<file path="config.mk">
export PLATFORM = asap7
export DESIGN_NAME = plab4_net_router_output_sched_flat
export DESIGN_NICKNAME = d
export VERILOG_FILES = /design/src/rtl/plab4_net_router_output_sched_if.sv /design/src/rtl/plab4_net_router_output_sched.sv /design/src/flat_wrapper.sv
export SDC_FILE = /design/constraint.sdc
export NUM_CORES = 1
export LEC_CHECK = 0
export ABC_AREA = 1
export BUFFER_PORTS_ARGS = -buffer_cell BUFx4_ASAP7_75t_R
export CORE_ASPECT_RATIO = 0.7
export CORE_UTILIZATION = 27
export CORNER = BC
export CTS_BUF_LIST = BUFx4_ASAP7_75t_R
export DETAILED_ROUTE_END_ITERATION = 12
export SLEW_MARGIN = 5
export SYNTH_ARGS = -nofsm -noshare
export SYNTH_HDL_FRONTEND = slang
export SYNTH_SLANG_ARGS = --single-unit
</file>
<file path="constraint.sdc">
# times in ps, capacitances in fF
create_clock -name clk -period 615 [get_ports clk]
set_clock_uncertainty 10 [all_clocks]
set_input_delay 123 -clock clk [delete_from_list [all_inputs] [get_ports clk]]
set_output_delay 123 -clock clk [all_outputs]
set_load 1 [all_outputs]
</file>
<file path="src/rtl/plab4_net_router_output_sched_if.sv">
// ----------------------------------------------------------------------------
// plab4_net_router_output_sched_if
// Handshake bundle between the three router inputs and one output-port
// scheduler.
//   reqs     : per-input head-flit valid
//   req_sd   : per-input security-domain tag of the head flit
//   req_tail : per-input "head flit is the packet tail"
//   out_rdy  : downstream can accept a flit this cycle
//   grants   : one-hot grant (or zero) back to the inputs
//   out_val  : a flit is driven onto the output this cycle
//   xbar_sel : crossbar column select (0,1,2)
//   cur_sd   : security domain owning the current slot
// The scheduler uses the slave modport; the input side uses master.
// ----------------------------------------------------------------------------
interface plab4_net_router_output_sched_if;
    logic [2:0] reqs;
    logic [2:0] req_sd;
    logic [2:0] req_tail;
    logic       out_rdy;
    logic [2:0] grants;
    logic       out_val;
    logic [1:0] xbar_sel;
    logic       cur_sd;

    modport master (
        output reqs, req_sd, req_tail, out_rdy,
        input  grants, out_val, xbar_sel, cur_sd
    );

    modport slave (
        input  reqs, req_sd, req_tail, out_rdy,
        output grants, out_val, xbar_sel, cur_sd
    );
endinterface

</file>
<file path="src/rtl/plab4_net_router_output_sched.sv">
// ----------------------------------------------------------------------------
// plab4_net_router_output_sched
// Output-port scheduler for the secure mesh router. Time is split into fixed
// slots that alternate between security domain 0 and 1; each slot begins with
// p_dead_cycles grant-free cycles. Within the active part of a slot the three
// inputs of the owning domain are arbitrated round-robin, and wormhole locks
// keep multi-flit packets contiguous. Lock and priority state is kept per
// domain and only the owning domain's copy ever changes.
// Ports:
//   clk   : rising-edge clock
//   reset : asynchronous active-low reset
//   bus   : scheduler side of plab4_net_router_output_sched_if
// ----------------------------------------------------------------------------
module plab4_net_router_output_sched #(
    parameter int p_slot_len    = 16,
    parameter int p_dead_cycles = 2
) (
    input  logic                                 clk,
    input  logic                                 reset,
    plab4_net_router_output_sched_if.slave       bus
);

    localparam int CW = (p_slot_len > 1) ? $clog2(p_slot_len) : 1;
    localparam logic [CW-1:0] CNT_LAST = CW'(p_slot_len - 1);
    localparam logic [CW-1:0] CNT_DEAD = CW'(p_dead_cycles);

    // Round-robin pick: first set bit of elig searching upward from start, mod 3.
    function automatic logic [2:0] rr_pick(input logic [2:0] elig, input logic [1:0] start);
        logic [2:0] pick;
        logic [2:0] idx;
        logic       found;
        pick  = 3'b000;
        found = 1'b0;
        for (int k = 0; k < 3; k++) begin
            idx = {1'b0, start} + 3'(k);
            if (idx >= 3'd3) begin
                idx = idx - 3'd3;
            end else begin
                idx = idx;
            end
            if (!found && elig[idx[1:0]]) begin
                pick[idx[1:0]] = 1'b1;
                found          = 1'b1;
            end else begin
                found = found;
            end
        end
        return pick;
    endfunction

    logic [CW-1:0]   cnt_q,      cnt_d;
    logic            cur_sd_q,   cur_sd_d;
    logic [1:0]      lock_vld_q, lock_vld_d;
    logic [1:0][1:0] lock_id_q,  lock_id_d;
    logic [1:0][1:0] prio_q,     prio_d;

    logic            dead_s;
    logic [2:0]      elig_s;
    logic [2:0]      grants_s;
    logic [1:0]      sel_s;
    logic            tail_s;
    logic            xfer_s;

    // Eligibility, arbitration and crossbar select (zero-latency outputs).
    always_comb begin
        dead_s = (cnt_q < CNT_DEAD);
        elig_s = 3'b000;
        for (int i = 0; i < 3; i++) begin
            // A held lock masks every input except the lock owner.
            elig_s[i] = reqs_ok(i) & (~lock_vld_q[cur_sd_q] | (lock_id_q[cur_sd_q] == 2'(i)));
        end
        // Gating on reset makes grants drop the instant reset asserts.
        if (dead_s || !reset) begin
            grants_s = 3'b000;
        end else begin
            grants_s = rr_pick(elig_s, prio_q[cur_sd_q]);
        end
        case (grants_s)
            3'b001:  begin sel_s = 2'd0; tail_s = bus.req_tail[0]; end
            3'b010:  begin sel_s = 2'd1; tail_s = bus.req_tail[1]; end
            3'b100:  begin sel_s = 2'd2; tail_s = bus.req_tail[2]; end
            default: begin sel_s = 2'd2; tail_s = 1'b0;            end
        endcase
        xfer_s = (|grants_s) & bus.out_rdy;
    end

    function automatic logic reqs_ok(input int i);
        return bus.reqs[i] & bus.out_rdy & (bus.req_sd[i] == cur_sd_q);
    endfunction

    assign bus.grants   = grants_s;
    assign bus.out_val  = |grants_s;
    assign bus.xbar_sel = sel_s;
    assign bus.cur_sd   = cur_sd_q;

    // Next-state: free-running slot timer plus owning domain's lock/priority.
    always_comb begin
        cnt_d      = cnt_q;
        cur_sd_d   = cur_sd_q;
        lock_vld_d = lock_vld_q;
        lock_id_d  = lock_id_q;
        prio_d     = prio_q;

        // Timer depends on nothing but itself so slot timing leaks no traffic.
        if (cnt_q == CNT_LAST) begin
            cnt_d    = {CW{1'b0}};
            cur_sd_d = ~cur_sd_q;
        end else begin
            cnt_d    = cnt_q + CW'(1);
            cur_sd_d = cur_sd_q;
        end

        if (xfer_s) begin
            if (tail_s) begin
                lock_vld_d[cur_sd_q] = 1'b0;
                prio_d[cur_sd_q]     = (sel_s == 2'd2) ? 2'd0 : (sel_s + 2'd1);
            end else begin
                lock_vld_d[cur_sd_q] = 1'b1;
                lock_id_d[cur_sd_q]  = sel_s;
            end
        end else begin
            lock_vld_d = lock_vld_q;
        end
    end

    // State registers with asynchronous active-low reset.
    always_ff @(posedge clk or negedge reset) begin
        if (!reset) begin
            cnt_q      <= {CW{1'b0}};
            cur_sd_q   <= 1'b0;
            lock_vld_q <= 2'b00;
            lock_id_q  <= {2'd0, 2'd0};
            prio_q     <= {2'd0, 2'd0};
        end else begin
            cnt_q      <= cnt_d;
            cur_sd_q   <= cur_sd_d;
            lock_vld_q <= lock_vld_d;
            lock_id_q  <= lock_id_d;
            prio_q     <= prio_d;
        end
    end

endmodule

</file>
<file path="src/flat_wrapper.sv">
// flat-port wrapper written by rule: the top's interface ports become plain ports
module plab4_net_router_output_sched_flat 
#(
    parameter int p_slot_len    = 16,
    parameter int p_dead_cycles = 2
)
  (clk, reset, bus_reqs, bus_req_sd, bus_req_tail, bus_out_rdy, bus_grants, bus_out_val, bus_xbar_sel, bus_cur_sd);
  plab4_net_router_output_sched_if bus_i ();
  input  logic clk;
  input  logic reset;
  input wire logic [$bits(bus_i.reqs)-1:0] bus_reqs;
  input wire logic [$bits(bus_i.req_sd)-1:0] bus_req_sd;
  input wire logic [$bits(bus_i.req_tail)-1:0] bus_req_tail;
  input wire logic [$bits(bus_i.out_rdy)-1:0] bus_out_rdy;
  output wire logic [$bits(bus_i.grants)-1:0] bus_grants;
  output wire logic [$bits(bus_i.out_val)-1:0] bus_out_val;
  output wire logic [$bits(bus_i.xbar_sel)-1:0] bus_xbar_sel;
  output wire logic [$bits(bus_i.cur_sd)-1:0] bus_cur_sd;
  assign bus_i.reqs = bus_reqs;
  assign bus_i.req_sd = bus_req_sd;
  assign bus_i.req_tail = bus_req_tail;
  assign bus_i.out_rdy = bus_out_rdy;
  assign bus_grants = bus_i.grants;
  assign bus_out_val = bus_i.out_val;
  assign bus_xbar_sel = bus_i.xbar_sel;
  assign bus_cur_sd = bus_i.cur_sd;
  plab4_net_router_output_sched #(.p_slot_len(p_slot_len), .p_dead_cycles(p_dead_cycles)) u_core (.clk(clk), .reset(reset), .bus(bus_i));
endmodule
</file>
==> results.yml, run 1 <==
route:
  num_vias: 1475
  ant_nets: 0
  first_pass_iters: 3
  drc: 0
  wl_um: 396
  dr_wl_m4_um: 29
  wl_m3_um: 166
  drt-initial-drc-count: 12
  routed_via_density: 5.483
  routedWlPerCell_um: 1.472
  wl_m2_um: 192
die:
  fp.dieW_um: 13.09
  core.rowCount: 28
  core_area_um2: 83.28
  initial_core_util_pct: 27.91
  die_area_um2: 127.8
  ios: 19
  fp.dieH_um: 9.762
pwr:
  irDropWorstVdd_uv: 1436
  seqPwrFrac_pct: 35.1
  p_int_uw: 67.74
  p_leak_nw: 16.19
  switchingPower_uw: 54.21
  pwr-share-clk_pct: 20.3
  sw_frac_of_total_pct: 44.44
  p_per_area_nw_per_um2: 4561
  p_comb_share_pct: 44.6
synthesis:
  syn_area_per_cell_um2: 0.1277
  seq_area_frac_synth_pct: 24.47
  post_synth_num_cell_types: 26
  syn_area_um2: 23.24
  ys_warn_count: 1
  synth-seq-cells: 15
  synth_cells: 182
cts:
  clkLatencyLatePin_ps: 38
  cts_hold_buf: 0
  clock-root-buffer: "BUFx4"
  clkSinkCount: 15
  htreeDepth: 1
  ctsResizeCount: 0
  numCtsBuffers: 3
  max-clock-path-buffers: 2
  cts_tree: "done"
  path_clk_slew_ps: 15
  postCtsSetupRepairBufs: 0
timing:
  relSlewSlack_pct: 50.90
  slew_violations: 0
  setup_violations: 0
  final.min_clock_period_ps: 524.7
  hold_viol: 0
  fmax_mhz: 1906
  setup_ws_ps: 90.26
  worst_pin_slew_ps: 157.1
  grt_setup_unrepaired: "no"
  fin_setup_tns_ps: 0
  hold_ws_ps: 27.11
  fin_crit_sh_pct: 85.32
run:
  max-cap-violations: 0
layout:
  final_cell_area_um2: 26.74
  area_growth_syn_to_layout_pct: 15.05
  fin_util_pct: 32.11
  drive_above_1_share_pct: 26.29
  num_antenna_cells: 0
  final_nets: 226
grt:
  grt_pass1_wl_um: 657
  track_usage_pct: 4.007
  overflow: 0
  grt_max_degree: 18
  grt_pass1_vias: 1408
setup_path:
  crit_type: "reg2out"
  worstPathArrival_ps: 392
  cp_max_fo: 17
  cp-start-kind: "flop"
  cp.required_ps: 482
  slowest_delay_ps: 104
  cpMaxStageDelayCell: "DFFASRHQNx1"
  setup.worst_path.end_class: "output pin"
  path_cells: "INVx8, NAND2x2, NAND2x2, INVx3, NOR2x2, NOR2x2, NAND2x2, NAND3x1, NOR2x1, AOI21x1, AOI21x1, NOR2x2, NAND2x1, BUFx4"
  crit_start: "u_core.bus.cur_sd"
  r2r-start: "u_core.bus.cur_sd"
place:
  dpl.hpwl_um: 339.3
  dpl-instance-area_um2: 26.38
  pre_cts_ws_ps: 131.7
  io_buffers: 18
  place_congestion: 0.5122
worst_hold_path:
  min_path_type: "reg2reg"
  hold_start: "u_core.cnt_q[0]"
status:
  status: "finished, final reports clean"
[critical path: cells and delay by family (launching register included)]
kind	cells	cell delay, ps
AOI/OAI and AO/OA	2	40
and+or+nand+nor	9	139
DFF	1	104
buffers and inverters	3	61
[metrics by stage]
step | cells | power, mW
floorplan | 196 | 0.09031
global placement | 265 | 0.09842
detailed placement | 265 | 0.09828
CTS | 269 | 0.1232
global route | 269 | 0.1265
finish | 269 | 0.1220
[cells in the final DEF, fill, tap and decap left out]
cell type	instances
AND2x4	1
AOI21x1	14
NOR2x2	5
AND4x1	1
NAND2x2	12
XNOR2x2	2
AND2x2	3
DFFASRHQNx1	15
NOR2x1	10
OR5x1	2
BUFx4	21
NOR3x1	3
OA21x2	1
NAND3x1	9
INVx1	22
INVx3	1
AND5x1	2
NAND2x1	48
INVx8	1
INVx2	3
OAI21x1	16
TIEHIx1	15
XOR2x2	5
OR2x2	1
[Yosys cell counts]
cell	instances	area share (%)
AND2x2	3	1.1
AND2x4	1	0.63
AND4x1	1	0.44
AND5x1	2	1.0
AOI21x1	14	7.0
BUFx12f	3	3.4
BUFx2	1	0.31
BUFx3	1	0.38
DFFASRHQNx1	15	24
INVx1	22	4.1
INVx2	2	0.50
INVx3	1	0.31
INVx8	1	0.63
NAND2x1	48	18
NAND2x2	12	7.5
NAND3x1	9	6.2
NOR2x1	10	3.8
NOR2x2	5	3.1
NOR3x1	3	2.1
OA21x2	1	0.44
OAI21x1	16	8.0
OR2x2	1	0.38
OR5x1	2	1.0
TIEHIx1	1	0.19
XNOR2x2	2	1.4
XOR2x2	5	3.5
[per-layer routing]
metal  global-route usage (%)  share of wire, %
M4                      1.472               7.3
M2                      10.94                48
M6                          0                 0
M3                      6.580                42
M5                     0.7687               2.0
M7                          0                 0
[final timing paths]
path                                        to  slack (ps)  cells after the start
hold / removal                 u_core.cnt_q[0]          27                      0
setup reg to reg           u_core.lock_id_q[0]         220                     15
min in group asynchronous      u_core.cnt_q[0]          76                      1
hold reg to reg                u_core.cnt_q[0]          27                      0
max in group asynchronous  u_core.lock_id_q[3]         506                      1
setup / recovery                   bus_out_val          90                     14
[power groups by stage]
stage	Clock, mW	Sequential (mW)	Combinational (mW)
after floorplan	0	0.0425	0.0478
after global placement	0	0.0438	0.0546
after detailed placement	0	0.0437	0.0546
after CTS	0.0256	0.0429	0.0546
after global routing	0.0261	0.0434	0.0570
final	0.0248	0.0429	0.0544
[area by class of cell]
type                    count  area, µm²
multi-input cells         135      15.27
clock buffers               3     0.3062
clock inverters             1    0.05832
repair buffers             18      1.837
inverters                  26      1.298
fillers                   387      56.54
flip-flops and latches     15      5.686
well taps                  56      1.633
tie cells                  15     0.6561
[registers in the layout, summed over array words and instances (netlist names)]
name and cells:
u_core.lock_vld_q 2, u_core.cnt_q 4, u_core.bus.cur_sd 1, u_core.lock_id_q 4, u_core.prio_q 4
[cell families after synthesis]
kind of cell | after synthesis | synth area share [%]
simple gates | 97 | 45.36
other cells | 1 | 0.1882
buf+inv | 31 | 9.661
compound gates | 31 | 15.50
xor+xnor | 7 | 4.831
flops | 15 | 24.47
(Power assumes the default switching activity.)
==> run 2: changes to the inputs <==
--- a/config.mk
+++ b/config.mk
@@ -12,6 +12,7 @@
 export CORNER = BC
 export CTS_BUF_LIST = BUFx4_ASAP7_75t_R
 export DETAILED_ROUTE_END_ITERATION = 12
+export PLACE_DENSITY_LB_ADDON = 0.25
 export SLEW_MARGIN = 5
 export SYNTH_ARGS = -nofsm -noshare
 export SYNTH_HDL_FRONTEND = slang
==> run 2 against run 1 <==
Effect of this change:
- die area is the same
- non-clock buffer count grew 1
- wire length up 3.5%
- final area is 0.44% higher
- hold slack got worse by 0.25 ps
- first-iteration DRC count increased by 42%
- critical path depth is 1 lower
- register-to-register slack improved by 18 ps
- clock power up 6%
- core utilization is 0.14 points higher
- count of clock-buffer cells in the layout stayed put
- critical endpoint unchanged
==> results.yml, run 2 (synthesis gave the netlist of run 1 again) <==
cts:
  path_clk_slew_ps: 16
  ctsResizeCount: 0
  clkLatencyLatePin_ps: 38
  numCtsBuffers: 3
  htreeDepth: 1
  cts_hold_buf: 0
  max-clock-path-buffers: 2
  postCtsSetupRepairBufs: 0
  clkSinkCount: 15
  clock-root-buffer: "BUFx4"
  cts_tree: "done"
layout:
  area_growth_syn_to_layout_pct: 15.56
  drive_above_1_share_pct: 26.64
  largestRegisters: "u_core.cnt_q x4, u_core.lock_id_q x4, u_core.prio_q x4"
  mostFrequentLayoutCells: "48 x NAND2x1, 22 x INVx1, 21 x BUFx4, 16 x OAI21x1"
  final_cell_area_um2: 26.86
  fin_util_pct: 32.25
  seqCellArea_um2: 5.686
  multi_input_area_um2: 15.27
  nFillCells: 411
  final_common_cell: "NAND2x1"
  final_nets: 227
  num_antenna_cells: 0
place:
  io_buffers: 18
  place_congestion: 0.5090
  dpl-instance-area_um2: 26.46
  dpl.hpwl_um: 353.5
setup_path:
  cp.required_ps: 482
  path_cells: "BUFx3, NAND2x1, NAND2x1, NAND2x1, AOI21x1, NAND2x2, NAND3x1, NOR2x1, AOI21x1, AOI21x1, NOR2x2, NAND2x1, BUFx4"
  crit_type: "reg2out"
  crit_top_cell: "NAND2x1"
  cp_max_fo: 9
  setup.worst_path.end_class: "output pin"
  worstPathArrival_ps: 371
  cpMaxStageDelayCell: "DFFASRHQNx1"
  slowest_delay_ps: 85
  cp-start-kind: "flop"
  crit_start: "u_core.bus.cur_sd"
  r2r-start: "u_core.bus.cur_sd"
route:
  routedWlPerCell_um: 1.519
  wl_m3_um: 181
  routed_via_density: 5.556
  dr_wl_m4_um: 32
  drt-initial-drc-count: 17
  wl_m2_um: 190
  wl_um: 410
  first_pass_iters: 2
  num_vias: 1500
  ant_nets: 0
  highest_layer: "M5"
  drc: 0
pwr:
  power_uw: 123.7
  p_leak_nw: 16.32
  p_per_area_nw_per_um2: 4605
  irDropWorstVdd_uv: 1519
timing:
  hold_viol: 0
  fin_setup_tns_ps: 0
  final.min_clock_period_ps: 504.2
  grt_setup_unrepaired: "no"
  slew_violations: 0
  fin_crit_sh_pct: 81.98
  fmax_mhz: 1983
  relSlewSlack_pct: 66.48
  setup_violations: 0
  worst_pin_slew_ps: 107.3
status:
  status: "finished, final reports clean"
die:
  core.rowCount: 28
  fp.dieW_um: 13.09
  ios: 19
  fp.dieH_um: 9.762
  die_area_um2: 127.8
  initial_core_util_pct: 27.91
  core_area_um2: 83.28
grt:
  overflow: 0
  grt_pass1_vias: 1411
  grt_pass1_wl_um: 674
  track_usage_pct: 4.090
  grt_max_degree: 17
run:
  max-cap-violations: 0
worst_hold_path:
  min_path_type: "reg2reg"
  hold_start: "u_core.cnt_q[0]"
-- run 2: cell count changes in the layout (fill, tap and decap cells not counted) --
cell   delta
BUFx3     +1
INVx2     -1
INVx4     +1
-- run 2: stage by stage --
stage,hold WS (ps),setup slack [ps],cells
after detailed placement,27.81,141.2,266
after floorplan,25.03,194.7,196
final,26.86,110.8,270
after CTS,26.68,108.5,270
after global routing,27.41,93.19,270
after global placement,27.66,144.5,266
-- run 2: final timing paths --
| path | end | depth (start not counted) | slack [ps] |
|---|---|---|---|
| setup reg to reg | u_core.lock_id_q[3] | 14 | 238 |
| min in group asynchronous | u_core.prio_q[0] | 1 | 76 |
| hold reg to reg | u_core.cnt_q[0] | 0 | 27 |
| max in group asynchronous | u_core.lock_id_q[2] | 1 | 506 |
| hold / removal | u_core.cnt_q[0] | 0 | 27 |
| setup / recovery | bus_out_val | 13 | 111 |
-- run 2: layout make-up --
class	count	share of cell area, %
inverter	26	4.832
tie	15	2.443
multi-input combinational	135	56.84
timing repair buffer	19	7.166
sequential	15	21.17
clock buffer	3	1.140
tap	56	6.080
clock inverter	1	0.3257
-- run 2: where the power goes --
group | switching, mW | internal, mW | leakage, nW
combinational | 0.0357 | 0.0192 | 14.4
sequential | 0.00622 | 0.0363 | 1.65
clock | 0.0135 | 0.0127 | 0.294
-- run 2: worst max-delay path: cells and delay by family (launching register included) --
family                 cells  cell delay [ps]
AO/OA/AOI/OAI              3               60
buffers and inverters      2               57
flip-flops                 1               85
AND/OR/NAND/NOR            8              123
-- run 2: per-layer routing --
metal,track usage [%],vias to the layer above
M4,1.727,10
M6,0,0
M1,-,619
M5,0.4164,0
M7,0,-
M2,10.59,824
M3,7.292,47
==> run 3: changes to the inputs <==
--- a/config.mk
+++ b/config.mk
@@ -5,7 +5,7 @@
 export SDC_FILE = /design/constraint.sdc
 export NUM_CORES = 1
 export LEC_CHECK = 0
-export ABC_AREA = 1
+export ABC_AREA = 0
 export BUFFER_PORTS_ARGS = -buffer_cell BUFx4_ASAP7_75t_R
 export CORE_ASPECT_RATIO = 0.7
 export CORE_UTILIZATION = 27
==> constraint.sdc (replaced) <==
# times in ps, capacitances in fF
create_clock -name clk -period 426 [get_ports clk]
set_clock_uncertainty 10 [all_clocks]
set_input_delay 85.2 -clock clk [delete_from_list [all_inputs] [get_ports clk]]
set_output_delay 85.2 -clock clk [all_outputs]
set_load 1 [all_outputs]
==> run 3 against run 2 <==
Effect of this change:
- non-clock buffer count unchanged
- synthesized area decreased by 23%
- total power grew 66%
- critical path depth shrank 6
- worst setup slack worse by 82 ps
- first-iteration DRC count is 18% lower
- die area shrank 19%
- global-route usage up 0.47 points
- critical path type unchanged
- largest cell class unchanged
- largest power group is now sequential cells
==> results.yml, run 3 <==
layout:
  final_common_cell: "BUFx4"
  nFillCells: 298
  area_growth_syn_to_layout_pct: 19.69
  drive_above_1_share_pct: 43.33
  largestRegisters: "u_core.cnt_q x4, u_core.lock_id_q x4, u_core.prio_q x4"
  mostFrequentLayoutCells: "22 x BUFx4, 15 x DFFASRHQNx1, 15 x TIEHIx1, 10 x INVx1, 9 x OA21x2"
  num_antenna_cells: 0
  final_nets: 163
grt:
  grt_max_degree: 17
  grt_pass1_vias: 1169
  grt_pass1_wl_um: 584
  overflow: 0
  track_usage_pct: 4.562
timing:
  hold_ws_ps: 28.98
  fin_crit_sh_pct: 93.26
  slew_violations: 0
  fin_setup_tns_ps: 0
  fmax_mhz: 2517
  worst_pin_slew_ps: 98.39
  setup_ws_ps: 28.70
  hold_viol: 0
  relSlewSlack_pct: 69.25
  setup_violations: 0
  grt_setup_unrepaired: "no"
  final.min_clock_period_ps: 397.3
synthesis:
  synth.area.top_cells: "DFFASRHQNx1 32%, AO31x2 6.5%, OA31x2 6.1%"
  yosysTopAreaCell: "DFFASRHQNx1"
  synth_cells: 118
  syn_area_per_cell_um2: 0.1525
  synth_top_cell_area_share_pct: 31.60
  post_synth_num_cell_types: 37
  synth_commonest_cells: "15 x DFFASRHQNx1, 10 x INVx1, 9 x OA21x2"
  ys_warn_count: 1
  synth-seq-cells: 15
  async_flop_share_pct: 100.0
  syn_area_um2: 17.99
  synth_most_common_cell: "DFFASRHQNx1"
  synth_top_flop_cell: "DFFASRHQNx1"
  seq_area_frac_synth_pct: 31.60
pwr:
  switchingPower_uw: 71.44
  irDropWorstVdd_uv: 1997
  power_uw: 204.9
  p_leak_nw: 12.28
  sw_frac_of_total_pct: 34.87
  pwr-share-clk_pct: 19.4
  p_comb_share_pct: 39.2
  p_int_uw: 133.4
  seqPwrFrac_pct: 41.4
  p_per_area_nw_per_um2: 9513
route:
  ant_nets: 0
  drc: 0
  routed_via_density: 6.293
  num_vias: 1246
  wl_um: 364
  first_pass_iters: 2
  routedWlPerCell_um: 1.838
  drt-initial-drc-count: 14
worst_hold_path:
  min_path_type: "reg2reg"
cts:
  clock-root-buffer: "BUFx4"
  cts_tree: "done"
  clkSinkCount: 15
  htreeDepth: 1
  numCtsBuffers: 3
  clkLatencyLatePin_ps: 37
  postCtsSetupRepairBufs: 0
  cts_hold_buf: 0
  path_clk_slew_ps: 14
  max-clock-path-buffers: 2
  ctsResizeCount: 0
die:
  fp.dieW_um: 11.76
  fp.dieH_um: 8.829
  initial_core_util_pct: 28.57
  core_area_um2: 62.99
  core.rowCount: 24
  die_area_um2: 103.8
  ios: 19
setup_path:
  worstPathBufferInverterCount: 1
  cp.required_ps: 331
  path_cells: "AND2x4, AO21x2, OA31x2, AO21x1, AOI221x1, NOR2x2, BUFx4"
  cp_max_fo: 11
  cpLargestDelayFamily: "compound AO/OA/AOI/OAI gates"
  worstPathArrival_ps: 302
  setup.worst_path.end_class: "output pin"
  cpMaxStageDelayCell: "DFFASRHQNx1"
  slowest_delay_ps: 80
  crit_type: "reg2out"
  cp-start-kind: "flop"
place:
  io_buffers: 18
  place_congestion: 0.5631
  pre_cts_ws_ps: 67.64
  dpl.hpwl_um: 299
run:
  max-cap-violations: 0
status:
  status: "finished, final reports clean"
run 3: metrics by stage:
step | util, % | area [µm²] | instances
finish | 34.19 | 21.53 | 198
global route | 34.19 | 21.53 | 198
CTS | 34.19 | 21.53 | 198
detailed placement | 33.54 | 21.13 | 194
global placement | 33.54 | 21.13 | 194
floorplan | - | 18.60 | 132
run 3: cell type report:
type	count	area [µm²]	area share, %
Clock buffer	4	0.4082	1.896
Sequential cell	15	5.686	26.40
Multi-Input combinational cell	86	10.91	50.64
Tie cell	15	0.6561	3.047
Tap cell	48	1.400	6.500
Timing Repair Buffer	19	1.925	8.937
Inverter	11	0.5540	2.573
run 3: power by group through the flow:
stage	Sequential, mW	Combinational (mW)	Clock, mW
global route	0.0860	0.0830	0.0420
CTS	0.0851	0.0798	0.0403
global placement	0.0864	0.0797	0
floorplan	0.0834	0.0681	0
detailed placement	0.0861	0.0794	0
finish	0.0848	0.0802	0.0398
run 3: layer usage:
layer | vias up | track usage [%] | wire length [µm]
M1 | 463 | - | -
M2 | 696 | 11.54 | 165
M3 | 75 | 7.468 | 150
M4 | 12 | 2.301 | 38
M5 | 0 | 1.107 | 11
M6 | 0 | 0 | 0
M7 | - | 0 | 0
run 3: cells by family (layout without fill, tap and decap cells):
kind of cell	after synthesis	in the layout	synth area share (%)
AOI/OAI and AO/OA	40	40	31.85
xor gates and xnor gates	6	6	5.511
and+or+nand+nor	40	40	23.26
other	1	15	0.2431
DFF	15	15	31.60
buffers and inverters	16	34	7.536
run 3: worst paths after layout:
path,depth (start not counted),start,slack (ps),to
worst max-delay path,7,u_core.bus.cur_sd,29,bus_xbar_sel[1]
worst min-delay path,0,u_core.cnt_q[0],29,u_core.cnt_q[0]
worst max register to register,8,u_core.bus.cur_sd,125,u_core.lock_id_q[1]
worst min register to register,0,u_core.cnt_q[0],29,u_core.cnt_q[0]
max in group asynchronous,1,reset,355,u_core.cnt_q[1]
min in group asynchronous,1,reset,39,u_core.lock_vld_q[1]
